Note: the PDK is modified. The flow below ran on IHP SG13G2 with a modified .lib file, in which the cells' delays, pin capacitances and power were randomly rescaled. The results are therefore not those of the original IHP SG13G2. The other PDK files (.lef, .gds, wire RC) are unchanged.

[config.mk]
export PLATFORM = ihp-sg13g2
export DESIGN_NAME = arb_req_stage_flat
export DESIGN_NICKNAME = d
export VERILOG_FILES = /design/src/rtl/arb_req_stage_if.sv /design/src/rtl/arb_req_stage.sv /design/src/flat_wrapper.sv
export SDC_FILE = /design/constraint.sdc
export NUM_CORES = 1
export LEC_CHECK = 0
export ABC_AREA = 1
export ABC_CLOCK_PERIOD_IN_PS = 2800
export BUFFER_PORTS_ARGS = -buffer_cell sg13g2_buf_2
export CAP_MARGIN = 15
export CORE_AREA = 20 20 186 189
export DETAILED_ROUTE_END_ITERATION = 8
export DIE_AREA = 0 0 206 209
export GPL_TIMING_DRIVEN = 0
export LIB_FILES = /design/modified/sg13g2_stdcell_typ_1p20V_25C.lib
export SYNTH_ARGS = -nofsm -noshare
export SYNTH_HDL_FRONTEND = slang
export SYNTH_SLANG_ARGS = --single-unit
[constraint.sdc]
create_clock -name clk -period 2.8 [get_ports clk]
set_clock_uncertainty 0.2 [all_clocks]
set_input_delay 0.56 -clock clk [delete_from_list [all_inputs] [get_ports clk]]
set_output_delay 0.56 -clock clk [all_outputs]
set_load 0.02 [all_outputs]
[src/rtl/arb_req_stage_if.sv]
// arb_req_stage_if: request-side, arbiter and output signals of the arbiter request staging block.
interface arb_req_stage_if #(parameter int REQ_NUM = 2, parameter int DATA_W = 32);
  logic [REQ_NUM-1:0]        in_valid;
  logic [REQ_NUM-1:0]        in_ready;
  logic [REQ_NUM*DATA_W-1:0] in_data;
  logic [REQ_NUM-1:0]        arb_req;
  logic [REQ_NUM-1:0]        arb_gnt;
  logic                      out_valid;
  logic                      out_ready;
  logic [DATA_W-1:0]         out_data;
  logic [REQ_NUM-1:0]        out_src;
  logic                      gnt_err;
  modport master (output in_valid, in_data, arb_gnt, out_ready,
                  input  in_ready, arb_req, out_valid, out_data, out_src, gnt_err);
  modport slave  (input  in_valid, in_data, arb_gnt, out_ready,
                  output in_ready, arb_req, out_valid, out_data, out_src, gnt_err);
endinterface

[src/rtl/arb_req_stage.sv]
// arb_req_stage: parks one word per port, requests the arbiter only when the output slot can accept, stages the granted word.
// ARB_REQ_STAGE_GNT_CHK_EN enables the sticky illegal-grant flag gnt_err.
module arb_req_stage #(
  parameter int REQ_NUM = 2,
  parameter int DATA_W  = 32
) (
  input logic             clk,
  input logic             rst_n,
  arb_req_stage_if.slave  bus
);
  logic [REQ_NUM-1:0] hold_vld, g, pop, src;
  logic [DATA_W-1:0]  hold_data [REQ_NUM];
  logic [DATA_W-1:0]  pop_data, data;
  logic               vld, slot_free;
  // multiple grant bits collapse to the lowest index
  always_comb begin
    slot_free = ~vld | bus.out_ready;
    bus.arb_req = hold_vld & {REQ_NUM{slot_free}};
    g = bus.arb_gnt & bus.arb_req;
    pop = g & (~g + REQ_NUM'(1));
    bus.in_ready = ~hold_vld | pop;
    pop_data = '0;
    for (int i = 0; i < REQ_NUM; i++) pop_data |= pop[i] ? hold_data[i] : '0;
  end
  always_ff @(posedge clk or negedge rst_n) begin
    if (!rst_n) begin
      hold_vld <= '0;
      for (int i = 0; i < REQ_NUM; i++) hold_data[i] <= '0;
    end else begin
      for (int i = 0; i < REQ_NUM; i++) begin
        if (bus.in_valid[i] & bus.in_ready[i]) begin
          hold_vld[i]  <= 1'b1;
          hold_data[i] <= bus.in_data[i*DATA_W +: DATA_W];
        end else if (pop[i]) hold_vld[i] <= 1'b0;
      end
    end
  end
  always_ff @(posedge clk or negedge rst_n) begin
    if (!rst_n) begin
      vld  <= 1'b0;
      data <= '0;
      src  <= '0;
    end else if (|pop) begin
      vld  <= 1'b1;
      data <= pop_data;
      src  <= pop;
    end else if (vld & bus.out_ready) vld <= 1'b0;
  end
  assign bus.out_valid = vld;
  assign bus.out_data  = data;
  assign bus.out_src   = src;
`ifdef ARB_REQ_STAGE_GNT_CHK_EN
  logic err;
  always_ff @(posedge clk or negedge rst_n) begin
    if (!rst_n) err <= 1'b0;
    else if ((|(bus.arb_gnt & ~bus.arb_req)) | (g != pop)) err <= 1'b1;
  end
  assign bus.gnt_err = err;
`else
  assign bus.gnt_err = 1'b0;
`endif
endmodule
[src/flat_wrapper.sv]
// flat-port wrapper written by rule: the top's interface ports become plain ports
module arb_req_stage_flat 
#(
  parameter int REQ_NUM = 2,
  parameter int DATA_W  = 32
)
  (clk, rst_n, bus_in_valid, bus_in_data, bus_arb_gnt, bus_out_ready, bus_in_ready, bus_arb_req, bus_out_valid, bus_out_data, bus_out_src, bus_gnt_err);
  arb_req_stage_if #(.REQ_NUM(REQ_NUM), .DATA_W(DATA_W)) bus_i ();
  input logic clk;
  input logic rst_n;
  input wire logic [$bits(bus_i.in_valid)-1:0] bus_in_valid;
  input wire logic [$bits(bus_i.in_data)-1:0] bus_in_data;
  input wire logic [$bits(bus_i.arb_gnt)-1:0] bus_arb_gnt;
  input wire logic [$bits(bus_i.out_ready)-1:0] bus_out_ready;
  output wire logic [$bits(bus_i.in_ready)-1:0] bus_in_ready;
  output wire logic [$bits(bus_i.arb_req)-1:0] bus_arb_req;
  output wire logic [$bits(bus_i.out_valid)-1:0] bus_out_valid;
  output wire logic [$bits(bus_i.out_data)-1:0] bus_out_data;
  output wire logic [$bits(bus_i.out_src)-1:0] bus_out_src;
  output wire logic [$bits(bus_i.gnt_err)-1:0] bus_gnt_err;
  assign bus_i.in_valid = bus_in_valid;
  assign bus_i.in_data = bus_in_data;
  assign bus_i.arb_gnt = bus_arb_gnt;
  assign bus_i.out_ready = bus_out_ready;
  assign bus_in_ready = bus_i.in_ready;
  assign bus_arb_req = bus_i.arb_req;
  assign bus_out_valid = bus_i.out_valid;
  assign bus_out_data = bus_i.out_data;
  assign bus_out_src = bus_i.out_src;
  assign bus_gnt_err = bus_i.gnt_err;
  arb_req_stage #(.REQ_NUM(REQ_NUM), .DATA_W(DATA_W)) u_core (.clk(clk), .rst_n(rst_n), .bus(bus_i));
endmodule
[ihp-sg13g2_excerpts/config.mk]
# Excerpt of ihp-sg13g2/config.mk
# A value set with ?= is a default, which the design's own settings replace.
export DONT_USE_CELLS += \
sg13g2_lgcp_1 \
sg13g2_sighold \
sg13g2_slgcp_1 \
sg13g2_dfrbp_2
export IO_PLACER_V ?= Metal2
export IO_PLACER_H ?= Metal3
export MIN_ROUTING_LAYER    ?= Metal2
export MAX_ROUTING_LAYER    ?= Metal5
[ihp-sg13g2_excerpts/tech.lef]
# Excerpt of ihp-sg13g2/lef/sg13g2_tech.lef
LAYER Metal1
  TYPE ROUTING ;
  DIRECTION HORIZONTAL ;
  PITCH 0.42 ;
  WIDTH 0.16 ;
END Metal1
LAYER Metal2
  TYPE ROUTING ;
  DIRECTION VERTICAL ;
  PITCH 0.48 ;
  WIDTH 0.20 ;
END Metal2
LAYER Metal3
  TYPE ROUTING ;
  DIRECTION HORIZONTAL ;
  PITCH 0.42 ;
  WIDTH 0.20 ;
END Metal3
LAYER Metal4
  TYPE ROUTING ;
  DIRECTION VERTICAL ;
  PITCH 0.48 ;
  WIDTH 0.20 ;
END Metal4
LAYER Metal5
  TYPE ROUTING ;
  DIRECTION HORIZONTAL ;
  PITCH 0.42 ;
  WIDTH 0.20 ;
END Metal5
# Excerpt of ihp-sg13g2/lef/sg13g2_stdcell.lef
SITE CoreSite
  CLASS CORE ;
  SIZE 0.48 BY 3.78 ;
END CoreSite
[ihp-sg13g2_excerpts/setRC.tcl]
# Excerpt of ihp-sg13g2/setRC.tcl
# kohm/um and pF/um, for estimates until the routed wires are extracted.
set_layer_rc -layer Metal2 -resistance 2.53519E-03 -capacitance 1.69121E-04
set_layer_rc -layer Metal3 -resistance 1.54329E-03 -capacitance 1.82832E-04
set_layer_rc -layer Metal4 -resistance 6.31424E-04 -capacitance 1.66454E-04
set_layer_rc -layer Metal5 -resistance 6.84051E-04 -capacitance 8.57431E-05
set_wire_rc -signal -resistance 2.07259E-03 -capacitance 1.73072E-04
set_wire_rc -clock -resistance 2.48603E-03 -capacitance 1.44812E-04
[ihp-sg13g2_excerpts/modified/cells.lib]
/* Modified .lib (not the original IHP SG13G2 values) */
/* An excerpt, not the whole library; the values are the modified ones that the flow read. It holds,
   for a selection of cell families, the type with the most instances after synthesis of the first
   run. Some cells of the worst setup path after synthesis of the first run are included. Some of
   that path's arcs have their delay table, with only the index points near the path's slews and
   loads. Further tables are examples, with their first few index points only. Everything else is
   left out. */
/* /design/modified/sg13g2_stdcell_typ_1p20V_25C.lib (modified) */
library (sg13g2_stdcell_typ_1p20V_25C) {
  delay_model : table_lookup;
  capacitive_load_unit (1,pf);
  leakage_power_unit : "1pW";
  time_unit : "1ns";
  voltage_unit : "1V";
  nom_voltage : 1.2;
  power_lut_template (POWER_7x7ds1) {
    variable_1 : input_transition_time;
    variable_2 : total_output_net_capacitance;
  }
  lu_table_template (TIMING_DELAY_7x7ds1) {
    variable_1 : input_net_transition;
    variable_2 : total_output_net_capacitance;
  }
  power_lut_template (passive_POWER_7x1ds1) {
    variable_1 : input_transition_time;
  }
  cell (sg13g2_a21oi_1) {
    area : 9.072;
    cell_leakage_power : 179.729;
    pin (Y) {
      direction : "output";
      function : "!((A1*A2)+B1)";
      timing () {
        related_pin : "A1";
        timing_sense : negative_unate;
        timing_type : combinational;
        cell_rise (TIMING_DELAY_7x7ds1) {
          index_1 ("0.0186, 0.0966, 0.174");
          index_2 ("0.001, 0.0234");
          values ( \
            "0.0487866, 0.185851", \
            "0.0755537, 0.219608", \
            "0.0902061, 0.24799" \
          );
        }
      }
    }
    pin (A1) {
      direction : "input";
      capacitance : 0.00271253;
      rise_capacitance : 0.00268733;
      fall_capacitance : 0.00273773;
    }
    pin (A2) {
      direction : "input";
      capacitance : 0.00274454;
      rise_capacitance : 0.00278624;
      fall_capacitance : 0.00270284;
    }
    pin (B1) {
      direction : "input";
      capacitance : 0.00259046;
      rise_capacitance : 0.00265392;
      fall_capacitance : 0.00252701;
    }
  }
  cell (sg13g2_buf_1) {
    area : 7.2576;
    cell_leakage_power : 141.206;
    pin (X) {
      direction : "output";
      function : "A";
    }
    pin (A) {
      direction : "input";
      capacitance : 0.00185598;
      rise_capacitance : 0.00188004;
      fall_capacitance : 0.00183192;
    }
  }
  cell (sg13g2_buf_2) {
    area : 9.072;
    pin (X) {
      direction : "output";
      function : "A";
      timing () {
        related_pin : "A";
        timing_sense : positive_unate;
        timing_type : combinational;
        cell_fall (TIMING_DELAY_7x7ds1) {
          index_1 ("0.0186, 0.0966, 0.174");
          index_2 ("0.001, 0.0468");
          values ( \
            "0.0573848, 0.115214", \
            "0.091489, 0.15054", \
            "0.113911, 0.174753" \
          );
        }
      }
    }
    pin (A) {
      direction : "input";
      capacitance : 0.00214779;
      rise_capacitance : 0.00218366;
      fall_capacitance : 0.00211193;
    }
  }
  cell (sg13g2_dfrbpq_1) {
    area : 48.9888;
    cell_leakage_power : 770.879;
    pin (Q) {
      direction : "output";
      function : "IQ";
      timing () {
        related_pin : "CLK";
        timing_sense : non_unate;
        timing_type : rising_edge;
        cell_rise (TIMING_DELAY_7x7ds1) {
          index_1 ("0.0186, 0.0966, 0.174");
          index_2 ("0.001, 0.0234");
          values ( \
            "0.179759, 0.254789", \
            "0.222965, 0.298657", \
            "0.252485, 0.328037" \
          );
        }
      }
    }
    pin (CLK) {
      direction : "input";
      capacitance : 0.0026035;
      rise_capacitance : 0.00279119;
      fall_capacitance : 0.00238453;
      internal_power () {
        rise_power (passive_POWER_7x1ds1) {
          index_1 ("0.0186, 0.0966");
          values ( \
            "0.0111573, 0.0107671" \
          );
        }
      }
    }
    pin (D) {
      direction : "input";
      capacitance : 0.00133444;
      rise_capacitance : 0.00132496;
      fall_capacitance : 0.00134394;
    }
    pin (RESET_B) {
      direction : "input";
      capacitance : 0.00478146;
      rise_capacitance : 0.00479079;
      fall_capacitance : 0.00477368;
    }
    ff (IQ,IQN) {
      clear : "RESET_B'";
      clocked_on : "CLK";
      next_state : "D";
    }
  }
  cell (sg13g2_inv_1) {
    area : 5.4432;
    cell_leakage_power : 101.435;
    pin (Y) {
      direction : "output";
      function : "!(A)";
      timing () {
        related_pin : "A";
        timing_sense : negative_unate;
        timing_type : combinational;
        cell_rise (TIMING_DELAY_7x7ds1) {
          index_1 ("0.0186, 0.0966");
          index_2 ("0.001, 0.0234");
          values ( \
            "0.0271454, 0.112064", \
            "0.0525801, 0.16814" \
          );
        }
      }
    }
    pin (A) {
      direction : "input";
      capacitance : 0.00278143;
      rise_capacitance : 0.00283162;
      fall_capacitance : 0.00273124;
    }
  }
  cell (sg13g2_nand2_1) {
    area : 7.2576;
    cell_leakage_power : 66.6214;
    pin (Y) {
      direction : "output";
      function : "!(A*B)";
      timing () {
        related_pin : "A";
        timing_sense : negative_unate;
        timing_type : combinational;
        cell_fall (TIMING_DELAY_7x7ds1) {
          index_1 ("0.0186, 0.0966, 0.174");
          index_2 ("0.001, 0.0234");
          values ( \
            "0.0397971, 0.163867", \
            "0.0698692, 0.218591", \
            "0.08682, 0.265581" \
          );
        }
      }
      internal_power () {
        related_pin : "B";
        rise_power (POWER_7x7ds1) {
          index_1 ("0.0186, 0.0966, 0.174");
          index_2 ("0.001, 0.0234, 0.039");
          values ( \
            "0.00274295, 0.00295042, 0.00291571", \
            "0.00252844, 0.002759, 0.00276631", \
            "0.00269203, 0.00267228, 0.00272446" \
          );
        }
      }
    }
    pin (A) {
      direction : "input";
      capacitance : 0.00279935;
      rise_capacitance : 0.00283981;
      fall_capacitance : 0.00275889;
    }
    pin (B) {
      direction : "input";
      capacitance : 0.00288878;
      rise_capacitance : 0.00300315;
      fall_capacitance : 0.00277439;
    }
  }
  cell (sg13g2_nor2_1) {
    area : 7.2576;
    cell_leakage_power : 146.775;
    pin (Y) {
      direction : "output";
      function : "!(A+B)";
      internal_power () {
        related_pin : "B";
        rise_power (POWER_7x7ds1) {
          index_1 ("0.0186, 0.0966");
          index_2 ("0.001, 0.0234, 0.039");
          values ( \
            "0.0015888, 0.00188597, 0.00188775", \
            "0.00152947, 0.00170581, 0.00173107" \
          );
        }
      }
    }
    pin (A) {
      direction : "input";
      capacitance : 0.00301027;
      rise_capacitance : 0.00298206;
      fall_capacitance : 0.00303849;
    }
    pin (B) {
      direction : "input";
      capacitance : 0.00288987;
      rise_capacitance : 0.00296284;
      fall_capacitance : 0.00281689;
    }
  }
  cell (sg13g2_nor2_2) {
    area : 10.8864;
    pin (Y) {
      direction : "output";
      function : "!(A+B)";
      timing () {
        related_pin : "A";
        timing_sense : negative_unate;
        timing_type : combinational;
        cell_fall (TIMING_DELAY_7x7ds1) {
          index_1 ("0.0186, 0.0966, 0.174");
          index_2 ("0.001, 0.0234, 0.039");
          values ( \
            "0.022699, 0.0487842, 0.0656552", \
            "0.0469343, 0.0882874, 0.109142", \
            "0.0605653, 0.114996, 0.1412" \
          );
        }
      }
    }
    pin (A) {
      direction : "input";
      capacitance : 0.00574529;
      rise_capacitance : 0.00570002;
      fall_capacitance : 0.00579055;
    }
    pin (B) {
      direction : "input";
      capacitance : 0.00554828;
      rise_capacitance : 0.00569361;
      fall_capacitance : 0.00540293;
    }
  }
  cell (sg13g2_nor2b_1) {
    area : 9.072;
    pin (Y) {
      direction : "output";
      function : "!(A+!B_N)";
      timing () {
        related_pin : "A";
        timing_sense : negative_unate;
        timing_type : combinational;
        cell_fall (TIMING_DELAY_7x7ds1) {
          index_1 ("0.0186, 0.0966");
          index_2 ("0.001, 0.0234");
          values ( \
            "0.0209903, 0.070764", \
            "0.041356, 0.114996" \
          );
        }
      }
    }
    pin (A) {
      direction : "input";
      capacitance : 0.00289425;
      rise_capacitance : 0.00296741;
      fall_capacitance : 0.00282108;
    }
    pin (B_N) {
      direction : "input";
      capacitance : 0.00224327;
      rise_capacitance : 0.00227317;
      fall_capacitance : 0.00221338;
    }
  }
  cell (sg13g2_nor2b_2) {
    area : 12.7008;
    pin (Y) {
      direction : "output";
      function : "!(A+!B_N)";
      timing () {
        related_pin : "A";
        timing_sense : negative_unate;
        timing_type : combinational;
        cell_rise (TIMING_DELAY_7x7ds1) {
          index_1 ("0.0186, 0.0966");
          index_2 ("0.001, 0.0468, 0.078");
          values ( \
            "0.029493, 0.160241, 0.246808", \
            "0.0492531, 0.194153, 0.280855" \
          );
        }
      }
    }
    pin (A) {
      direction : "input";
      capacitance : 0.00561493;
      rise_capacitance : 0.0057697;
      fall_capacitance : 0.00546018;
    }
    pin (B_N) {
      direction : "input";
      capacitance : 0.00265367;
      rise_capacitance : 0.00269777;
      fall_capacitance : 0.00260956;
    }
  }
  cell (sg13g2_tielo) {
    area : 7.2576;
    cell_leakage_power : 56.691;
    pin (L_LO) {
      direction : "output";
      function : "0";
    }
  }
}
The following results are with the modified .lib, not the original.
Word-level counts from Yosys, hierarchy flattened. Index checks and enable logic that the tools add are counted. Widths: inputs -> output; s select.

Memories: 0. Output and inout bits: 40. Input port bits: 71. Flip-flop bits (word level): 101. Word-level logic and storage cells: 32. Latch bits: 0. Bits in writable memories: 0. Memory bits (read-only): 0.

Muxes and demuxes: 8. Multiply operators: 0. Equality and inequality tests: 0. Add/subtract/negate cells: 1. Bitwise logic cells: 12. Div/mod/pow operators: 0. Magnitude comparators: 0. Reduce and logical (&&, ||, !) cells: 4. Shift operators: 0.

Operator list (number): $mux 32 (2); $or 32x32->32 (1); $and 2x2->2 (3); $mux 1 (6); $reduce_bool 2->1 (3); $not 2->2 (2); $and 1x1->1 (3); $add 2x1->2 const B (1); $or 2x2->2 (1); $reduce_or 2->1 (1); $not 1->1 (1); $or 1x1->1 (1).

Longest topological paths before layout. Gate-level depths: netlist of the first run.

Word-level depth: 10. Mapped depth: 11. Gate-level depth less buffers: 9.

Worst setup path before layout of the first run. No wires, ideal clock.

Path kind: input-to-output. From: input bus_out_ready. To: output bus_in_ready[1]. Arrival time: 1.169 ns. Required time: 2.040 ns. Stages on the path: 7. Setup slack: 0.871 ns. Buffers on the path: 1. Path through: nor2_2 nor2b_2 nand2_1 nor2_2 nor2b_1 buf_2 inv_1.

Longest elaborated chain between the ends: 7.

Ends and longest elaborated chain: start: declaration (line flat_wrapper.sv:14) `input wire logic [$bits(bus_i.out_ready)-1:0] bus_out_ready;`; $or 1x1->1 (*) (line arb_req_stage.sv:17) `slot_free = ~vld | bus.out_ready;`; $and 2x2->2 (*) (line arb_req_stage.sv:18) `bus.arb_req = hold_vld & {REQ_NUM{slot_free}};`; net bus_arb_req[1] (line flat_wrapper.sv:16) `output wire logic [$bits(bus_i.arb_req)-1:0] bus_arb_req;`; $and 2x2->2 (*) (line arb_req_stage.sv:19) `g = bus.arb_gnt & bus.arb_req;`; $not 2->2 (line arb_req_stage.sv:20) `pop = g & (~g + REQ_NUM'(1));`; $add 2x1->2 (line arb_req_stage.sv:20); $and 2x2->2 (*) (line arb_req_stage.sv:20); $or 2x2->2 (*) (line arb_req_stage.sv:21) `bus.in_ready = ~hold_vld | pop;`; end: declaration (line flat_wrapper.sv:15) `output wire logic [$bits(bus_i.in_ready)-1:0] bus_in_ready;`.

The timed path passes the listed nets; every way through them passes the cells marked *.

Final worst setup path of the first run.
From: input bus_arb_gnt[0]. To: output bus_in_ready[1].

Longest elaborated chain between the ends: 5.

Ends and longest elaborated chain: start: declaration (line flat_wrapper.sv:13) `input wire logic [$bits(bus_i.arb_gnt)-1:0] bus_arb_gnt;`; $and 2x2->2 (line arb_req_stage.sv:19); $not 2->2 (line arb_req_stage.sv:20); $add 2x1->2 (line arb_req_stage.sv:20); $and 2x2->2 (line arb_req_stage.sv:20); $or 2x2->2 (line arb_req_stage.sv:21).

No other way between the ends.

Use of the excerpt's cells after synthesis of the first run.
Instances and area: dfrbpq_1 (number 101, area 4947.9 um2); nand2_1 (number 99, area 718.5 um2); inv_1 (number 74, area 402.8 um2); nor2_1 (number 68, area 493.5 um2); nor2b_1 (number 33, area 299.4 um2); a21oi_1 (number 32, area 290.3 um2); buf_1 (number 20, area 145.2 um2); buf_2 (number 4, area 36.3 um2); nor2b_2 (number 2, area 25.4 um2); nor2_2 (number 2, area 21.8 um2); tielo (number 1, area 7.3 um2); types not in the excerpt (5) (number 73, area 718.5 um2); all cells (number 509, area 8106.7 um2).

Cell delays on the worst setup path before layout of the first run. No wires, ideal clock.

Path kind: input-to-output. Arrival at the input port: 0.5600 ns.

Arcs: nor2_2 (pins A->Y, edges rise->fall, slew at the input 0.0000 ns, output load 0.0169 pF, arc delay 0.0328 ns); nor2b_2 (pins A->Y, edges fall->rise, slew at the input 0.0390 ns, output load 0.0228 pF, arc delay 0.0988 ns); nand2_1 (pins A->Y, edges rise->fall, slew at the input 0.1083 ns, output load 0.0079 pF, arc delay 0.1193 ns); nor2_2 (pins B->Y, edges fall->rise, slew at the input 0.0933 ns, output load 0.0171 pF, arc delay 0.1048 ns); nor2b_1 (pins A->Y, edges rise->fall, slew at the input 0.0930 ns, output load 0.0021 pF, arc delay 0.0440 ns); buf_2 (pins A->X, edges fall->fall, slew at the input 0.0278 ns, output load 0.0193 pF, arc delay 0.0846 ns); inv_1 (pins A->Y, edges fall->rise, slew at the input 0.0399 ns, output load 0.0228 pF, arc delay 0.1250 ns).

Arrival time: 1.1693 ns. Required time: 2.0400 ns. Setup slack: 0.8707 ns.

The following results are with the modified .lib, not the original.
==> results of run 1 <==
## flip-flops by register name, summed over array words and instances, names as in the netlist
signal,flops
u_core.hold_vld,2
u_core.bus.out_data,32
u_core.hold_data,64
u_core.bus.out_src,2
u_core.bus.out_valid,1
## Yosys cell counts, types with 2 or more instances
library cell and number:
nand2_1 99, nor2_2 2, a21o_1 2, a21oi_1 32
nor2_1 68, inv_1 74, nand3_1 32, nor2b_1 33
nor2b_2 2, buf_1 20, dfrbpq_1 101, buf_8 3
buf_2 4, nor3_1 35
## stage by stage
stage          instances  hold WS (ns)  setup slack, ns  cell area [µm²]  total power [µW]
6_report             689        0.1304           0.4564            10220              4549
4_1_cts              689        0.1305           0.4246            10220              4601
2_1_floorplan        509        0.1075           0.8707             8107              3055
5_1_grt              689        0.1455           0.3170            10220              4764
3_3_place_gp         618        0.1184           0.5279             9096              3356
3_5_place_dp         661        0.1208           0.4110             9408              3399
## worst min-delay path: stages, from the launching register on
cell      delay (ns)
dfrbpq_1        0.20
nor2_1          0.06
a21oi_1         0.04
## final cells by class
cell class | count | share of cell area [%]
inverters | 74 | 3.942
repair buffers | 152 | 12.73
clock inverters | 11 | 0.5860
flip-flops and latches | 101 | 48.43
tie cells | 1 | 0.07104
clock buffers | 17 | 7.334
plain buffers | 28 | 2.611
multi-input cells | 305 | 24.29
## worst max path at each step
stage / slack, ns / cells after the start / to / from
floorplan: 0.87 / 7 / bus_in_ready[1] / bus_out_ready
global placement: 0.53 / 1 / u_core.hold_data[46]$_DFFE_PN0P_ / rst_n
detailed placement: 0.41 / 12 / u_core.hold_data[40]$_DFFE_PN0P_ / bus_arb_gnt[0]
CTS: 0.42 / 10 / bus_in_ready[1] / bus_arb_gnt[0]
global route: 0.32 / 10 / bus_in_ready[1] / bus_arb_gnt[0]
finish: 0.46 / 10 / bus_in_ready[1] / bus_arb_gnt[0]
## power by group
group          internal, µW  switching [µW]
clock network           768             411
logic                   315             436
registers              2500             123
## logic make-up (layout without fill, tap and decap cells)
family	Yosys count	in the layout
and+or+nand+nor	271	271
buffers and inverters	102	282
DFF	101	101
AOI/OAI and AO/OA	34	34
other	1	1
## per-layer routing
| layer | track usage (%) | vias up | part of all wire, % |
|---|---|---|---|
| Metal1 | - | 1997 | - |
| Metal4 | 0.08167 | 0 | 0.77 |
| Metal2 | 15.40 | 1618 | 55 |
| Metal3 | 10.13 | 30 | 45 |
| Metal5 | 0 | - | 0 |
==> impl_results.md, run 1 <==
* WL Metal4 at 151 µm
* Crit Reg-Reg Endpoint: u_core.hold_data[42]$_DFFE_PN0P_
* Largest family of logic cells by synthesized area: simple AND/OR/NAND/NOR gates
* Pwr Density at 445.2 mW/mm²
* N_diodes at 0
* Die ar. at 0.04305 mm²
* XOR/XNOR share of the synthesized area at 0%
* Mapped Cells at 509
* Worst r2r path cells at 12
* Post-CTS Hold Fix Bufs at 0
* Status: complete, but fails checks
* R2R setup slack at 0.80 ns
* Post-synth cell types at 16
* Starting density of the core at 29.43%
* Max-fanout violation count at 1
* Total clock sinks at 101
* CP max-delay cell: buf_1
* Compound-gate portion of the synthesized area at 3.894%
* Startpoint types: primary input
* CTS max path bufs at 2
* Final HPWL DP at 15640 µm
* FP Rows at 44
* Worst EP required at 2.04 ns
* Kind of critical path: primary input to primary output
* GP Congestion at 0.5154
* Max incr delay on CP at 0.18 ns
* Core area at 0.02754 mm²
* Gr usage total at 6.269%
* Fin util at 37.09%
* Global route total overflow at 0
* Fillers at 1824
* Crit-path max FO at 8
* Crit end category: primary output
* First-pass GRT wire length at 29080 µm
* Yosys warns at 1
* Via count at 3645
* Multi-input gate area at 0.002482 mm²
* CTS tree: built
* Synth-to-layout area growth at 26.03%
* Worst Hold Depth at 2
* Worst-margin pin slew at 0.3389 ns
* RSZ-0062 raised after global routing: false
* Final hold viol count at 0
* Die width at 206 µm
* Share of Yosys cell area claimed by the top area cell type at 61.03%
* Fin. max-slew vios at 0
* DRT antenna net count at 0
* Register Area at 0.004948 mm²
* Max_cap viols at 0
* Detail-routed net length per standard cell at 28.31 µm
* Highest Clock Rate at 426.7 MHz
* Setup-failing EPs final at 0
* Syn Nets at 580
* Top delay family on crit path: buffers and inverters
* Buffers on Ports at 109
* Avg Inst Size Synth at 15.93 µm²
* Initial DRC Count at 123
* # Post-CTS Setup Buffers at 0
* Drt pass-1 iters at 4
* Top Ports at 111
* Post-CTS Resized at 0
* Slew margin rel. at 86.49%
* Synthesized area at 0.008107 mm²
* Metal3 WL post-DR at 8703 µm
* Leak at 1.165 µW
* Clk Latency, worst-skew pair at 0.26 ns
* Worst hold path type: flop to flop
* Most frequent cell on the critical path: buf_2
* Predominant post-synthesis flop cell: dfrbpq_1
* VDD IR max at 0.005443 V
* Final setup TNS at 0 ns
* Fin crit share at 83.70%
* Largest net degree at the start of global routing at 17
* Top cells by area, synth: dfrbpq_1 (61%), nand2_1 (8.9%), nor2_1 (6.1%)
* Post-synthesis simple-gate area fraction at 26.72%
* Die Y at 209 µm
* Violated checks: fanout limit
* DR vias/cell at 5.290
* Tapcells at 0
* Register area share after synthesis at 61.03%
* Leading cell type in the layout, fill and taps excluded: buf_2
* Arr. time, crit path at 1.58 ns
* Crit path buf inv count at 7
* Hold worst-path end: u_core.hold_data[47]$_DFFE_PN0P_
* Layout Nets at 751
* Mux cell area share after synthesis at 0%
* Crit path cell chain: buf_2 > inv_1 > nor3_1 > buf_4 > buf_1 > nor2_2 > nor2b_1 > buf_2 > inv_1 > buf_2
* Share of cells above drive strength 1 at 20.03%
* Initial antenna violation count at 0
* Drt drc at 0
* Cell taking the most area after synthesis: dfrbpq_1
* Clock Root Buffer: buf_8
* H-Tree Depth at 4
* Total CTS buffers at 17
* Critical R2R Launch: u_core.bus.out_valid$_DFFE_PN0P_
* Commonest cells after routing, fill and taps aside: buf_2 (113), dfrbpq_1 (101), nand2_1 (99)
* Clock transition at the registers of the reported paths at 0.03 ns
* Hold path start: u_core.hold_data[47]$_DFFE_PN0P_
* Yosys reg bits at 101
* Tmin final at 2.344 ns
* WL final at 19510 µm
* Wl on Metal2 at 10650 µm
* Vias in the first global route at 3912
No activity file was read; power rests on OpenSTA's default activity.
==> run 2, diff against run 1 <==
Settings changed: ABC_AREA 1 to 0, ABC_CLOCK_PERIOD_IN_PS 2800 to 2400, CORE_AREA 20 20 186 189 to 20 20 183 186, DIE_AREA 0 0 206 209 to 0 0 203 206.
Clock period 2.8 ns to 2.4 ns, I/O delays scaled along.
The following results are with the modified .lib, not the original.
==> impl_results.md, run 2 <==
* Biggest register: u_core.hold_data
* Total clock sinks at 101 (unchanged)
* Post-synth top cells: mux2_1 (123), dfrbpq_1 (101), buf_8 (7)
* Final hold viol count at 0 (unchanged)
* Count leader, synth: mux2_1
* Fin util at 37.20% (+0.10 points)
* Mux cell area share after synthesis at 29.78% (+30 points)
* Yosys warns at 1 (unchanged)
* Multi-input gate area at 0.002491 mm² (+0.37%)
* Drt pass-1 iters at 3 (-1)
* DR vias/cell at 5.771 (+9.1%)
* Fin. max-slew vios at 0 (unchanged)
* Fin crit share at 80.32%
* Final setup TNS at 0 ns (unchanged)
* Register area share after synthesis at 63.20% (+2.2 points)
* Syn Nets at 337 (-42%)
* Max reg flops at 64 (unchanged)
* Vias in the first global route at 2961 (-24%)
* H-Tree Depth at 4 (unchanged)
* Final HPWL DP at 12540 µm (-20%)
* Buffers on Ports at 109 (unchanged)
* First-pass GRT wire length at 23580 µm (-19%)
* XOR/XNOR share of the synthesized area at 0% (unchanged)
* Detail-routed net length per standard cell at 36.50 µm (+29%)
* Fillers at 1614 (-12%)
* GP Congestion at 0.5245 (+1.8%)
* Max-fanout violation count at 1 (unchanged)
* Total CTS buffers at 17 (unchanged)
* Crit end category: flop
* Violated checks: fanout limit
* Max_cap viols at 0 (unchanged)
* Initial DRC Count at 63 (-49%)
* CTS tree: built
* Leading cell type in the layout, fill and taps excluded: mux2_1
* RSZ-0062 raised after global routing: false
* Kind of critical path: primary input to flop
* FP Rows at 43 (-2.3%)
* Clock transition at the registers of the reported paths at 0.03 ns (about the same)
* Starting density of the core at 29.60% (+0.17 points)
* Core area at 0.02645 mm² (-4.0%)
* N_diodes at 0 (unchanged)
* Compound-gate portion of the synthesized area at 0.5794% (-3.3 points)
* Crit-path max FO at 8 (unchanged)
* Gr usage total at 5.265% (-1.0 points)
* VDD IR max at 0.005839 V (+7.3%)
* Share of cells above drive strength 1 at 34.26% (+14 points)
* Worst hold path type: flop to flop
* Tmin final at 1.928 ns
* Synth-to-layout area growth at 25.65%
* Drt drc at 0 (unchanged)
* Layout Nets at 494 (-34%)
* Synthesized area at 0.007829 mm² (-3.4%)
* CTS max path bufs at 2 (unchanged)
* Metal3 WL post-DR at 6928 µm (-20%)
* Setup-failing EPs final at 0 (unchanged)
* Post-CTS Hold Fix Bufs at 0 (unchanged)
* Startpoint types: primary input
* Die ar. at 0.04182 mm² (-2.9%)
* Leak at 1.156 µW (-0.77%)
* Post-synth cell types at 20 (+4)
* Worst EP required at 2.31 ns (+0.27 ns)
* WL final at 15770 µm (-19%)
* Slew margin rel. at 89.21% (+2.7 points)
* Mapped Cells at 266 (-48%)
* WL Metal4 at 10 µm (-93%)
* Arr. time, crit path at 1.84 ns (+0.26 ns)
* Post-synthesis simple-gate area fraction at 1.460% (-25 points)
* Via count at 2493 (-32%)
* Global route total overflow at 0 (unchanged)
* DRT antenna net count at 0 (unchanged)
* Largest net degree at the start of global routing at 17 (unchanged)
* Worst-margin pin slew at 0.2706 ns (-0.06824 ns)
* Avg Inst Size Synth at 29.43 µm² (+85%)
* Largest family of logic cells by synthesized area: multiplexers
* Highest Clock Rate at 518.7 MHz
* Top cells by area, synth: dfrbpq_1 (63%), mux2_1 (29%), buf_8 (2.1%)
* Predominant post-synthesis flop cell: dfrbpq_1
* Die width at 203 µm (-1.5%)
* Yosys reg bits at 101 (unchanged)
* Top Ports at 111 (unchanged)
* Pwr Density at 566.1 mW/mm² (+27%)
* Share of Yosys cell area claimed by the top area cell type at 63.20% (+2.2 points)
* Clk Latency, worst-skew pair at 0.25 ns (about the same)
* Post-CTS Resized at 0 (unchanged)
* # Post-CTS Setup Buffers at 0 (unchanged)
* Die Y at 206 µm (-1.4%)
* Register Area at 0.004948 mm² (unchanged)
* Initial antenna violation count at 0 (unchanged)
* Clock Root Buffer: buf_8
* Commonest cells after routing, fill and taps aside: mux2_1 (123), buf_2 (111), dfrbpq_1 (101)
* Status: complete, but fails checks
* Cell taking the most area after synthesis: dfrbpq_1
* Tapcells at 0 (unchanged)
* Wl on Metal2 at 8827 µm (-17%)
run 2: power by group:
part / total [µW] / switching, µW / internal, µW
sequential: 3080 / 152 / 2930
combinational: 1120 / 403 / 713
clock: 1370 / 476 / 895
run 2: worst paths after layout:
| kind | depth (start not counted) | start | slack [ns] | to |
|---|---|---|---|---|
| min in group asynchronous | 2 | rst_n | 0.35 | u_core.hold_data[56]$_DFFE_PN0P_ |
| hold / removal | 2 | u_core.bus.out_src[0]$_DFFE_PN0P_ | 0.16 | u_core.bus.out_src[0]$_DFFE_PN0P_ |
| setup reg to reg | 6 | u_core.bus.out_valid$_DFFE_PN0P_ | 0.58 | u_core.hold_data[29]$_DFFE_PN0P_ |
| hold reg to reg | 2 | u_core.bus.out_src[0]$_DFFE_PN0P_ | 0.16 | u_core.bus.out_src[0]$_DFFE_PN0P_ |
| max in group asynchronous | 5 | rst_n | 0.94 | u_core.hold_data[45]$_DFFE_PN0P_ |
| setup / recovery | 7 | bus_out_ready | 0.47 | u_core.hold_data[29]$_DFFE_PN0P_ |
run 2: kinds of logic (layout without fill, tap and decap cells):
family	Yosys count	after routing
mux	128	128
flops	101	101
buf+inv	20	186
compound gates	4	4
other cells	1	1
simple gates	12	12
run 2: layout make-up:
| cell class | count | area share [%] |
|---|---|---|
| buffer | 15 | 3.615 |
| clock buffer | 17 | 7.617 |
| clock inverter | 11 | 0.6086 |
| inverter | 5 | 0.2767 |
| multi-input combinational | 144 | 25.32 |
| sequential | 101 | 50.30 |
| tie | 1 | 0.07377 |
| timing repair buffer | 138 | 12.19 |
run 2: per-layer routing:
layer   up-vias  global-route usage [%]  part of all wire [%]
Metal2     1137                   13.02                    56
Metal1     1354                       -                     -
Metal3        2                   8.569                    44
Metal4        0                       0                 0.063
Metal5        -                       0                     0
run 2: stage by stage:
stage	instances	total power, µW	setup WS [ns]	cell area (µm²)	hold WS (ns)
final	432	5569	0.4723	9838	0.1561
after floorplan	266	3860	0.7251	7829	0.1862
after CTS	432	5629	0.4518	9838	0.1553
after global routing	432	5786	0.3586	9838	0.1914
after detailed placement	404	4242	0.1748	9028	0.1422
after global placement	375	4202	0.2788	8818	0.1278
run 2: critical path, stage by stage:
cell      delay, ns
buf_2          0.05
nand2b_2       0.15
nand3_1        0.20
a21oi_2        0.26
buf_8          0.14
buf_1          0.24
mux2_1         0.33
